<file path="src/rtl/shot_scheduler.sv">
// shot_scheduler: projectile slot controller for the player sprite.
// Turns fire-key press edges into shots in a small pool of slots. A new shot
// starts at the player's position and heading. Every frame, each live shot
// moves one step and is retired when its lifetime runs out or it leaves the
// screen.
module shot_scheduler #(
   parameter int         NUM_SLOTS = 4,
   parameter int         COOLDOWN  = 8,
   parameter int         LIFETIME  = 60,
   parameter int         SHOT_STEP = 4,
   parameter int         X_MAX     = 639,
   parameter int         Y_MAX     = 479,
   parameter logic [7:0] FIRE_KEY  = 8'h2C
) (
   input  logic                      frame_clk,
   input  logic                      Reset,
   input  logic [63:0]               keycode,
   input  logic [9:0]                BallX,
   input  logic [9:0]                BallY,
   input  logic [5:0]                BallAngle,
   output logic [10*NUM_SLOTS-1:0]   ShotX,
   output logic [10*NUM_SLOTS-1:0]   ShotY,
   output logic [NUM_SLOTS-1:0]      ShotActive,
   output logic                      Fire,
   output logic                      CooldownBusy
);

   localparam int LIFE_W = $clog2(LIFETIME + 1);
   localparam int CD_W   = (COOLDOWN < 1) ? 1 : $clog2(COOLDOWN + 1);

   localparam logic [9:0]        X_LIM     = 10'(X_MAX);
   localparam logic [9:0]        Y_LIM     = 10'(Y_MAX);
   localparam logic [9:0]        STEP_A    = 10'(SHOT_STEP);
   localparam logic [9:0]        STEP_D    = 10'(SHOT_STEP - 1);
   localparam logic [9:0]        NEG_A     = 10'd0 - STEP_A;
   localparam logic [9:0]        NEG_D     = 10'd0 - STEP_D;
   localparam logic [LIFE_W-1:0] LIFE_INIT = LIFE_W'(LIFETIME);
   localparam logic [CD_W-1:0]   CD_INIT   = CD_W'(COOLDOWN);

   logic [9:0]           x_q    [NUM_SLOTS];
   logic [9:0]           x_d    [NUM_SLOTS];
   logic [9:0]           y_q    [NUM_SLOTS];
   logic [9:0]           y_d    [NUM_SLOTS];
   logic [2:0]           dir_q  [NUM_SLOTS];
   logic [2:0]           dir_d  [NUM_SLOTS];
   logic [LIFE_W-1:0]    life_q [NUM_SLOTS];
   logic [LIFE_W-1:0]    life_d [NUM_SLOTS];
   logic [9:0]           nx     [NUM_SLOTS];
   logic [9:0]           ny     [NUM_SLOTS];
   logic [NUM_SLOTS-1:0] active_q, active_d;
   logic [NUM_SLOTS-1:0] spawn_sel;
   logic [CD_W-1:0]      cooldown_q, cooldown_d;
   logic                 fire_q, fire_d;
   logic                 busy_q, busy_d;
   logic                 pressed_q, pressed_d;
   logic                 fire_req, have_free, spawn;
   logic                 angle_unused;

   // Headings finer than one octant have no effect on a shot's motion.
   assign angle_unused = ^BallAngle[2:0];

   // Per-octant X step (screen Y grows downward).
   function automatic logic [9:0] step_dx(input logic [2:0] oct);
      case (oct)
         3'd0:    return STEP_A;
         3'd1:    return STEP_D;
         3'd2:    return 10'd0;
         3'd3:    return NEG_D;
         3'd4:    return NEG_A;
         3'd5:    return NEG_D;
         3'd6:    return 10'd0;
         default: return STEP_D;
      endcase
   endfunction

   // Per-octant Y step.
   function automatic logic [9:0] step_dy(input logic [2:0] oct);
      case (oct)
         3'd0:    return 10'd0;
         3'd1:    return STEP_D;
         3'd2:    return STEP_A;
         3'd3:    return STEP_D;
         3'd4:    return 10'd0;
         3'd5:    return NEG_D;
         3'd6:    return NEG_A;
         default: return NEG_D;
      endcase
   endfunction

   // Fire key seen in any of the eight report bytes; only a fresh press requests a shot.
   always_comb begin
      pressed_d = 1'b0;
      for (int b = 0; b < 8; b++) begin
         if (keycode[8*b +: 8] == FIRE_KEY) pressed_d = 1'b1;
      end
      fire_req = pressed_d & ~pressed_q;
   end

   // Lowest-index free slot, judged from registered activity so a slot retiring now is still busy.
   always_comb begin
      spawn_sel = '0;
      have_free = 1'b0;
      for (int i = 0; i < NUM_SLOTS; i++) begin
         if (!active_q[i] && !have_free) begin
            spawn_sel[i] = 1'b1;
            have_free    = 1'b1;
         end
      end
      // A count of 1 reaches zero on this same edge, so the reload may happen now.
      spawn = fire_req && have_free && (cooldown_q <= CD_W'(1));
   end

   // Candidate next position of every slot, wrapping in 10 bits so left/top exits land high.
   always_comb begin
      for (int i = 0; i < NUM_SLOTS; i++) begin
         nx[i] = x_q[i] + step_dx(dir_q[i]);
         ny[i] = y_q[i] + step_dy(dir_q[i]);
      end
   end

   // Next state for every slot plus the cooldown counter and fire pulse.
   always_comb begin
      active_d = active_q;
      for (int i = 0; i < NUM_SLOTS; i++) begin
         x_d[i]    = x_q[i];
         y_d[i]    = y_q[i];
         dir_d[i]  = dir_q[i];
         life_d[i] = life_q[i];
         if (spawn && spawn_sel[i]) begin
            x_d[i]      = BallX;
            y_d[i]      = BallY;
            dir_d[i]    = BallAngle[5:3];
            life_d[i]   = LIFE_INIT;
            active_d[i] = 1'b1;
         end else if (active_q[i]) begin
            if (life_q[i] == LIFE_W'(1)) begin
               active_d[i] = 1'b0;
            end else if ((nx[i] > X_LIM) || (ny[i] > Y_LIM)) begin
               active_d[i] = 1'b0;
            end else begin
               x_d[i]    = nx[i];
               y_d[i]    = ny[i];
               life_d[i] = life_q[i] - LIFE_W'(1);
            end
         end
      end

      cooldown_d = cooldown_q;
      if (spawn) begin
         cooldown_d = CD_INIT;
      end else if (cooldown_q != '0) begin
         cooldown_d = cooldown_q - CD_W'(1);
      end
      busy_d = (cooldown_d != '0);
      fire_d = spawn;
   end

   // State registers; reset clears every shot but still tracks the key so a held key cannot fire.
   always_ff @(posedge frame_clk) begin
      pressed_q <= pressed_d;
      if (Reset) begin
         for (int i = 0; i < NUM_SLOTS; i++) begin
            x_q[i]    <= '0;
            y_q[i]    <= '0;
            dir_q[i]  <= '0;
            life_q[i] <= '0;
         end
         active_q   <= '0;
         cooldown_q <= '0;
         fire_q     <= 1'b0;
         busy_q     <= 1'b0;
      end else begin
         for (int i = 0; i < NUM_SLOTS; i++) begin
            x_q[i]    <= x_d[i];
            y_q[i]    <= y_d[i];
            dir_q[i]  <= dir_d[i];
            life_q[i] <= life_d[i];
         end
         active_q   <= active_d;
         cooldown_q <= cooldown_d;
         fire_q     <= fire_d;
         busy_q     <= busy_d;
      end
   end

   // Pack the slot registers onto the output buses.
   always_comb begin
      ShotX = '0;
      ShotY = '0;
      for (int i = 0; i < NUM_SLOTS; i++) begin
         ShotX[10*i +: 10] = x_q[i];
         ShotY[10*i +: 10] = y_q[i];
      end
   end

   assign ShotActive   = active_q;
   assign Fire         = fire_q;
   assign CooldownBusy = busy_q;

endmodule

</file>
<file path="config.mk">
export PLATFORM = ihp-sg13g2
export DESIGN_NAME = shot_scheduler
export DESIGN_NICKNAME = d
export VERILOG_FILES = /design/src/rtl/shot_scheduler.sv
export SDC_FILE = /design/constraint.sdc
export NUM_CORES = 1
export LEC_CHECK = 0
export BUFFER_PORTS_ARGS = -buffer_cell sg13g2_buf_2
export CAP_MARGIN = 5
export CORE_ASPECT_RATIO = 0.9
export CORE_MARGIN = 35
export CORE_UTILIZATION = 45
export CTS_CLUSTER_SIZE = 4
export DETAILED_ROUTE_END_ITERATION = 8
export GPL_TIMING_DRIVEN = 0
export PLACE_DENSITY = 0.69
export SKIP_LAST_GASP = 1
export SLEW_MARGIN = 0
export SYNTH_ARGS = -nofsm -noshare
export SYNTH_HDL_FRONTEND = slang
export SYNTH_SLANG_ARGS = --single-unit
</file>
<file path="constraint.sdc">
create_clock -name frame_clk -period 2.35 [get_ports frame_clk]
set_input_delay 0.1175 -clock frame_clk [delete_from_list [all_inputs] [get_ports frame_clk]]
set_output_delay 0.1175 -clock frame_clk [all_outputs]
set_load 0.05 [all_outputs]
</file>
==> flow_summary.yaml, run 1 <==
grt:
  grt_pass1_vias: 9696
  grt.total_usage_pct: 9.33
  grt_overflow: 0
  grt_first_pass_wirelength_mm: 71.9
  grt_max_degree: 17
  grt_antenna_before_repair: 0
setup_path:
  slowest_stage: "dfrbpq_1"
  cp-end-kind: "flop"
  startpoint_type: "flop"
  startpoint: "dir_q[0][1]$_SDFFE_PP0P_"
  cp_max_fo: 8
  cp_top_family: "buffers and inverters"
  critPathBufInv: 6
  crit_type: "flop to flop"
  cp_cell_sequence: "buf_16 -> buf_1 -> xnor2_1 -> buf_1 -> nor4_2 -> nand3_1 -> mux2_1 -> nor4_2 -> buf_2 -> buf_2 -> buf_1 -> nand3_1 -> xor2_1 -> a21oi_1"
  max_stage_delay_ps: 210
  worst-endpoint-arrival_ps: 2510
  crit_path_frequent_cell: "buf_1"
  crit_required_ps: 2590
  timing.rr.start: "dir_q[0][1]$_SDFFE_PP0P_"
route:
  initialDrtViolationCount: 816
  drc: 0
  dr.pass1.iters: 5
  vias: 9974
  wl_per_cell_um: 30.7
  wl_metal2_mm: 23.8
  vias_per_cell: 6.17
  wl_mm: 49.6
  wl_metal3_mm: 22.8
  ant_nets: 0
  wl_metal4_mm: 2.89
sta:
  worst_slew_pin_slew_ps: 430
  fin_crit_ps: 2270
  fin_crit_sh_pct: 96.4
  fin_skew_ps: 19.0
  finalHoldViolCount: 0
  fmax_ghz: 0.441
  drv_slew: 0
  setup_viol: 0
  hold_ws_ps: 48.4
  slew_headroom_pct: 82.9
  rsz0062_at_grt: "true"
  drv_fanout: 1
layout:
  final_cells: 1617
  fin_area_um2: 21300
  finalNetCount: 1710
  final_common_cell: "buf_2"
  area.growth.synth_to_final_pct: 29.8
  drive_gt1_share_pct: 17.3
  antenna_cells: 0
  final_cell_mix: "207 x buf_2, 136 x buf_1, 130 x a21oi_1"
power:
  power_frac_seq_pct: 48.3
  p_int_mw: 5.09
  clock_power_share_pct: 46.7
  p_leak_nw: 1020
  power_density_nw_per_um2: 289
  power.switching_mw: 1.07
  switching_share_pct: 17.4
  finalPower_mw: 6.16
  power_frac_comb_pct: 5.0
  ir_worst_vdd_mv: 14.8
floorplanning:
  die-area_um2: 68200
  coreArea_um2: 35700
  die_y_um: 251
  initial_core_util_pct: 46.0
  rows: 47
  nWellTaps: 0
  fp.dieW_um: 271
  ios: 178
run_status:
  status: "finished with violations"
  violations: "max-fanout violations"
run:
  cap_violations: 0
logic_synthesis:
  ys.flop_type: "dfrbpq_1"
  ys.warnings.count: 1
  synthCells: 1174
  synthDistinctLibCells: 37
  synth_area_per_cell_um2: 14.0
  synth_seq_area_share_pct: 37.9
  netlist_area_um2: 16400
  synth_seq_cells: 127
clock_tree:
  h-tree-depth: 5
  cts_buffer_depth: 3
  clkSlewWorstSetupHoldPaths_ps: 30
  tritoncts: "done"
  cts_buffers: 49
  cts_root_buffer: "buf_8"
  clkLatencyLatePin_ps: 380
  cts_sinks: 127
placed_design:
  placed_area_um2: 19400
  dp_hpwl_mm: 39.3
  place.port_buffers: 174
  gp_congestion: 0.594
  place_inst: 1539
hold_path:
  worstHoldStart: "BallY[1]"
  hp-class: "input port to flop"
-- cell families (layout without fill, tap and decap cells) --
kind of cell / Yosys count / count (layout) / share of synthesized area, %
compound gates: 283 / 283 / 16.5
xor+xnor: 86 / 86 / 7.59
buf+inv: 143 / 460 / 7.16
flops: 127 / 127 / 37.9
mux: 23 / 23 / 2.57
other cells: 1 / 127 / 0.0442
simple gates: 511 / 511 / 28.3
-- cell usage after synthesis, types with 15 or more instances --
cell type,instances,area [µm²]
a21oi_1,130,1180
a22oi_1,15,163
and2_1,25,227
buf_1,78,566
dfrbpq_1,127,6220
inv_1,38,207
mux2_1,20,363
nand2_1,93,675
nand2b_1,20,181
nand3_1,89,807
nand3b_1,18,229
nand4_1,42,457
nor2_1,69,501
nor2b_1,32,290
nor3_1,54,490
nor4_1,21,229
o21ai_1,113,1030
or2_1,22,200
xnor2_1,32,464
xor2_1,54,784
-- layout make-up --
cell class	instances	area, µm²
clock buffers	49	1500
plain buffers	105	973
multi-input cells	903	9070
fillers	1977	14400
inverters	38	207
repair buffers	267	2430
tie cells	127	922
clock inverters	1	5.44
flip-flops and latches	127	6220
-- power by group through the flow --
stage | logic [mW] | registers (mW) | clock network [mW]
after floorplan | 0.116 | 3.01 | 0
after global placement | 0.266 | 3.00 | 0
after detailed placement | 0.280 | 3.00 | 0
after CTS | 0.296 | 2.97 | 2.88
after global routing | 0.331 | 2.97 | 2.99
final | 0.307 | 2.97 | 2.88
-- what timing repair did --
item / in CTS / in global routing
pin swaps: 2 / 6
endpoints found under the hold margin: 12 / 6
gates resized for setup: 5 / 18
setup buffers: 5 / 7
setup endpoints to repair: 48 / 64
hold buffers: 12 / 4
-- path summary, 6_finish.rpt --
path	to	slack, ps	cells after the start
setup / recovery	y_q[0][0]$_SDFFE_PP0P_	80	14
hold / removal	y_q[2][1]$_SDFFE_PP0P_	50	3
setup reg to reg	y_q[0][0]$_SDFFE_PP0P_	80	14
hold reg to reg	cooldown_q[0]$_SDFF_PP0_	310	1
-- through the flow --
stage	TNS (ps)	setup slack (ps)	util [%]
after floorplan	0	455	-
final	0	83.6	59.7
after CTS	0	0.197	59.3
after global routing	-37.8	-34.6	59.7
after detailed placement	-4890	-293	54.3
after global placement	0	175	53.0
-- worst min-delay path: cells and delay by family --
family	cells	cell delay [ps]
buffers and inverters	1	120
AOI/OAI and AO/OA	2	150
-- state kept, by name, indices dropped and copies added, names as in the netlist --
register / cells
CooldownBusy: 1
Fire: 1
ShotActive: 4
cooldown_q: 4
dir_q: 12
life_q: 24
pressed_q: 1
x_q: 40
y_q: 40
-- per-layer routing --
| layer | share of wire [%] | global-route usage [%] |
|---|---|---|
| Metal5 | 0.13 | 0.0353 |
| Metal4 | 5.8 | 0.448 |
| Metal3 | 46 | 15.5 |
| Metal2 | 48 | 22.0 |
Note: power is estimated with default switching activity, not from simulation.
==> inputs of run 2 (changes only) <==
--- a/config.mk
+++ b/config.mk
@@ -5,6 +5,7 @@
 export SDC_FILE = /design/constraint.sdc
 export NUM_CORES = 1
 export LEC_CHECK = 0
+export ABC_AREA = 1
 export BUFFER_PORTS_ARGS = -buffer_cell sg13g2_buf_2
 export CAP_MARGIN = 5
 export CORE_ASPECT_RATIO = 0.9
@@ -13,7 +14,7 @@
 export CTS_CLUSTER_SIZE = 4
 export DETAILED_ROUTE_END_ITERATION = 8
 export GPL_TIMING_DRIVEN = 0
-export PLACE_DENSITY = 0.69
+export PLACE_DENSITY = 0.68
 export SKIP_LAST_GASP = 1
 export SLEW_MARGIN = 0
 export SYNTH_ARGS = -nofsm -noshare
==> flow_summary.yaml, run 2 <==
run_status:
  status: "finished with violations"
  violations: "max-fanout violations, negative setup slack"
setup_path:
  crit_path_frequent_cell: "buf_1"
  max_stage_delay_ps: 200
  cp_max_fo: 6
  startpoint_type: "flop"
  worst-endpoint-arrival_ps: 2780
  slowest_stage: "dfrbpq_2"
  crit_type: "flop to flop"
  crit_required_ps: 2590
  cp-end-kind: "flop"
power:
  power_density_nw_per_um2: 238
  p_leak_nw: 1020
  ir_worst_vdd_mv: 5.62
logic_synthesis:
  synth_area_leaders: "dfrbpq_1 35%, nand2_1 11%, nand3_1 6.6%"
  yosysTopAreaCell: "dfrbpq_1"
  ys.warnings.count: 1
  synthCells: 1418
  synth_area_per_cell_um2: 12.7
  yosysTopAreaCellShare_pct: 34.6
  yosysMostFrequentCell: "nand2_1"
  netlist_area_um2: 18000
  netlist_top_cells_count: "262 x nand2_1, 136 x inv_1, 130 x nand3_1, 127 x dfrbpq_1, 110 x o21ai_1"
  synth_seq_cells: 127
  synth_seq_area_share_pct: 34.6
  synthDistinctLibCells: 35
  ys.flop_type: "dfrbpq_1"
sta:
  fin_skew_ps: 6.46
  fin_crit_sh_pct: 108
  rsz0062_at_grt: "true"
  fin_crit_ps: 2540
  worst_slew_pin_slew_ps: 355
  slew_headroom_pct: 85.8
  setup_viol: 42
  worst_slack_ps: -187
  hold_ws_ps: 48.1
  finalHoldViolCount: 0
  drv_slew: 0
  fmax_ghz: 0.394
  fin_setup_tns_ps: -1530
  drv_fanout: 1
grt:
  grt_max_degree: 17
  grt_antenna_before_repair: 0
  grt.total_usage_pct: 9.85
  grt_overflow: 0
  grt_pass1_vias: 11022
  grt_first_pass_wirelength_mm: 81.3
route:
  dr.pass1.iters: 5
  wl_per_cell_um: 27.6
  wl_mm: 57.8
  ant_nets: 0
  initialDrtViolationCount: 823
  vias_per_cell: 5.67
  drc: 0
  vias: 11902
placed_design:
  pre_cts_slack_ps: -799
  gp_congestion: 0.601
  place.port_buffers: 173
  place_inst: 1780
  dp_hpwl_mm: 40.5
floorplanning:
  coreArea_um2: 39000
  nWellTaps: 0
  rows: 49
  initial_core_util_pct: 46.1
  fp.dieW_um: 281
  die_y_um: 260
  die-area_um2: 72900
  ios: 178
hold_path:
  hp-class: "input port to flop"
layout:
  finalNetCount: 2191
  drive_gt1_share_pct: 27.0
  final_util_pct: 66.3
  fillers: 1966
  final_cells: 2098
  multiInputGateArea_um2: 10600
  final_common_cell: "buf_1"
  ff_latch_area_um2: 6240
  final_cell_mix: "308 x buf_1, 207 x nand2_1, 204 x buf_2"
  antenna_cells: 0
  area.growth.synth_to_final_pct: 43.9
  top_regs: "x_q x40, y_q x40, life_q x24"
clock_tree:
  cts_buffers: 49
  tritoncts: "done"
  cts_buffer_depth: 3
  clkLatencyLatePin_ps: 370
  clkSlewWorstSetupHoldPaths_ps: 30
  cts_sinks: 127
  h-tree-depth: 5
  cts_root_buffer: "buf_8"
run:
  cap_violations: 0
[run 2: cell types whose count changed after synthesis, sizes merged, moves of 25 or more]
cell   before  now
buf       102   68
inv        38  144
nand2      93  337
nand3      89  130
nand4      42   17
nor2       69  119
nor3       54   23
xnor2      32   69
[run 2: repair_timing]
item / CTS / global route
hold buffers: 1 / 1
pin swaps: 33 / 70
hold endpoints to repair: 1 / 1
setup endpoints to repair: 105 / 106
resized for setup: 73 / 200
setup buffers: 216 / 119
[run 2: path summary, 6_finish.rpt]
path                            depth (start not counted)                   endpoint  slack, ps                       from
worst max-delay path                                   28     y_q[3][3]$_SDFFE_PP0P_       -190   dir_q[3][0]$_SDFFE_PP0P_
worst min-delay path                                    3     y_q[2][9]$_SDFFE_PP0P_         50                   BallY[9]
worst max register to register                         28     y_q[3][3]$_SDFFE_PP0P_       -190   dir_q[3][0]$_SDFFE_PP0P_
worst min register to register                          2  life_q[3][0]$_SDFFE_PP0P_        310  life_q[3][0]$_SDFFE_PP0P_
[run 2: critical path: cells and delay by family (launching register included)]
kind                   cells  cell delay [ps]
AND/OR/NAND/NOR            4              240
flip-flops                 1              200
buffers and inverters     20             1490
AO/OA/AOI/OAI              2              210
XOR/XNOR                   2              260
[run 2: logic make-up after synthesis]
kind of cell | Yosys count | synth area share (%)
xor gates and xnor gates | 99 | 7.99
DFF | 127 | 34.6
other | 1 | 0.0403
and+or+nand+nor | 730 | 34.8
AOI/OAI and AO/OA | 247 | 13.2
buffers and inverters | 214 | 9.41
[run 2: metrics by stage]
step	instance area, µm²	power (mW)
6_report	25900	6.17
5_1_grt	25900	6.31
4_1_cts	24300	6.13
3_5_place_dp	20900	3.25
3_3_place_gp	20500	3.24
2_1_floorplan	18900	3.12
[run 2: area by class of cell]
type / count / area share (%)
Multi-Input combinational cell: 1076 / 40.8
Sequential cell: 127 / 24.1
Timing Repair Buffer: 511 / 19.1
Clock buffer: 49 / 5.81
Tie cell: 127 / 3.56
Buffer: 63 / 3.37
Inverter: 144 / 3.27
Clock inverter: 1 / 0.0210
[run 2: layer usage]
| metal | GRT usage (%) | wire length, µm |
|---|---|---|
| Metal5 | 0 | 67 |
| Metal4 | 0.967 | 4890 |
| Metal3 | 15.9 | 25000 |
| Metal2 | 23.2 | 27900 |
[run 2: where the power goes]
group / total (mW) / switching (mW) / internal [mW]
Combinational: 0.323 / 0.200 / 0.123
Sequential: 2.96 / 0.00872 / 2.95
Clock: 2.89 / 0.876 / 2.02
Total: 6.17 / 1.08 / 5.09
==> inputs of run 3 (changes only) <==
--- a/config.mk
+++ b/config.mk
@@ -8,13 +8,15 @@
 export ABC_AREA = 1
 export BUFFER_PORTS_ARGS = -buffer_cell sg13g2_buf_2
 export CAP_MARGIN = 5
+export CELL_PAD_IN_SITES_DETAIL_PLACEMENT = 0
+export CELL_PAD_IN_SITES_GLOBAL_PLACEMENT = 1
 export CORE_ASPECT_RATIO = 0.9
 export CORE_MARGIN = 35
 export CORE_UTILIZATION = 45
 export CTS_CLUSTER_SIZE = 4
 export DETAILED_ROUTE_END_ITERATION = 8
 export GPL_TIMING_DRIVEN = 0
-export PLACE_DENSITY = 0.68
+export PLACE_DENSITY = 0.86
 export SKIP_LAST_GASP = 1
 export SLEW_MARGIN = 0
 export SYNTH_ARGS = -nofsm -noshare
==> flow_summary.yaml, run 3 (synthesis gave the netlist of run 2 again) <==
hold_path:
  hp-class: "input port to flop"
placed_design:
  placed_area_um2: 20900
  dp_hpwl_mm: 41.9
  gp_congestion: 0.609
  place.port_buffers: 173
  pre_cts_slack_ps: -794
route:
  wl_per_cell_um: 27.5
  initialDrtViolationCount: 886
  drc: 0
  dr.pass1.iters: 5
  ant_nets: 0
  vias: 11778
  wl_mm: 57.1
  vias_per_cell: 5.66
layout:
  top_regs: "x_q x40, y_q x40, life_q x24"
  drive_gt1_share_pct: 26.0
  fin_area_um2: 25600
  final_util_pct: 65.5
  final_common_cell: "buf_1"
  final_cell_mix: "293 x buf_1, 218 x nand2_1, 206 x buf_2"
  antenna_cells: 0
  area.growth.synth_to_final_pct: 42.1
  finalNetCount: 2173
setup_path:
  worst-endpoint-arrival_ps: 2710
  crit_required_ps: 2590
  cp-end-kind: "flop"
  cp_max_fo: 4
  max_stage_delay_ps: 210
  crit_path_frequent_cell: "buf_1"
  slowest_stage: "dfrbpq_2"
  startpoint_type: "flop"
  crit_type: "flop to flop"
sta:
  fmax_ghz: 0.405
  drv_slew: 0
  worst_slack_ps: -119
  finalHoldViolCount: 0
  hold_ws_ps: 17.1
  fin_crit_ps: 2470
  worst_slew_pin_slew_ps: 321
  slew_headroom_pct: 87.2
  setup_viol: 23
  fin_crit_sh_pct: 105
  fin_skew_ps: 7.32
  drv_fanout: 1
  fin_setup_tns_ps: -1580
  rsz0062_at_grt: "true"
power:
  power_frac_seq_pct: 48.0
  ir_worst_vdd_mv: 7.31
  switching_share_pct: 17.4
  p_int_mw: 5.09
  power.switching_mw: 1.07
  power_frac_comb_pct: 5.3
  power_density_nw_per_um2: 241
  clock_power_share_pct: 46.8
  p_leak_nw: 1010
run_status:
  status: "finished with violations"
  violations: "max-fanout violations, negative setup slack"
floorplanning:
  ios: 178
  rows: 49
  die-area_um2: 72900
  die_y_um: 260
  nWellTaps: 0
  coreArea_um2: 39000
  fp.dieW_um: 281
  initial_core_util_pct: 46.1
clock_tree:
  clkLatencyLatePin_ps: 370
  cts_buffers: 49
  tritoncts: "done"
  cts_sinks: 127
  h-tree-depth: 5
  cts_buffer_depth: 3
  cts_root_buffer: "buf_8"
  clkSlewWorstSetupHoldPaths_ps: 30
grt:
  grt_antenna_before_repair: 0
  grt_pass1_vias: 11090
  grt.total_usage_pct: 9.79
  grt_first_pass_wirelength_mm: 81.1
  grt_max_degree: 17
  grt_overflow: 0
run:
  cap_violations: 0
## run 3: changes by cell type in the layout (fill, tap and decap cells not counted), sizes merged
| cell | before | now |
|---|---|---|
| buf | 619 | 602 |
| dlygate4sd3 | 2 | 1 |
## run 3: final timing paths
check                                 start                   endpoint  slack, ps  depth (start not counted)
hold / removal                 BallAngle[5]   dir_q[0][2]$_SDFFE_PP0P_         20                          3
setup / recovery   dir_q[0][2]$_SDFFE_PP0P_     x_q[0][5]$_SDFFE_PP0P_       -120                         26
setup reg to reg   dir_q[0][2]$_SDFFE_PP0P_     x_q[0][5]$_SDFFE_PP0P_       -120                         26
hold reg to reg   life_q[3][2]$_SDFFE_PP0P_  life_q[3][2]$_SDFFE_PP0P_        310                          2
## run 3: layer usage
layer / vias to the layer above / GRT usage [%] / wire (µm)
Metal5: - / 0 / 32
Metal4: 8 / 0.685 / 3750
Metal3: 544 / 16.5 / 25500
Metal2: 5330 / 22.6 / 27800
Metal1: 5896 / - / -
## run 3: through the flow
stage                     total power [mW]  std cells
final                                 6.16       2080
after global routing                  6.30       2080
after CTS                             6.13       2011
after detailed placement              3.26       1780
after global placement                3.24       1717
after floorplan                       3.12       1544
## run 3: power groups by stage
stage               clock network (mW)  logic, mW  registers, mW
finish                            2.88      0.324           2.96
global route                      2.99      0.352           2.96
CTS                               2.88      0.293           2.96
detailed placement                   0      0.276           2.98
global placement                     0      0.262           2.98
floorplan                            0      0.133           2.99
## run 3: repair_timing
action | CTS | global route
pin swaps | 26 | 71
hold buffers | 1 | 0
resized for setup | 68 | 165
hold endpoints to repair | 1 | 0
endpoints found under the setup margin | 107 | 108
setup buffers | 186 | 109
## run 3: area by class of cell
type | instances | area [µm²]
sequential | 127 | 6240
buffer | 64 | 869
inverter | 144 | 847
tie | 127 | 922
clock buffer | 49 | 1500
timing repair buffer | 492 | 4720
multi-input combinational | 1076 | 10500
fill | 2093 | 13500
clock inverter | 1 | 5.44
## run 3: critical path, delay by kind of cell (launching register included)
kind | cells | cell delay (ps)
simple gates | 9 | 640
buf+inv | 12 | 880
xor+xnor | 2 | 270
flops | 1 | 210
compound gates | 3 | 320
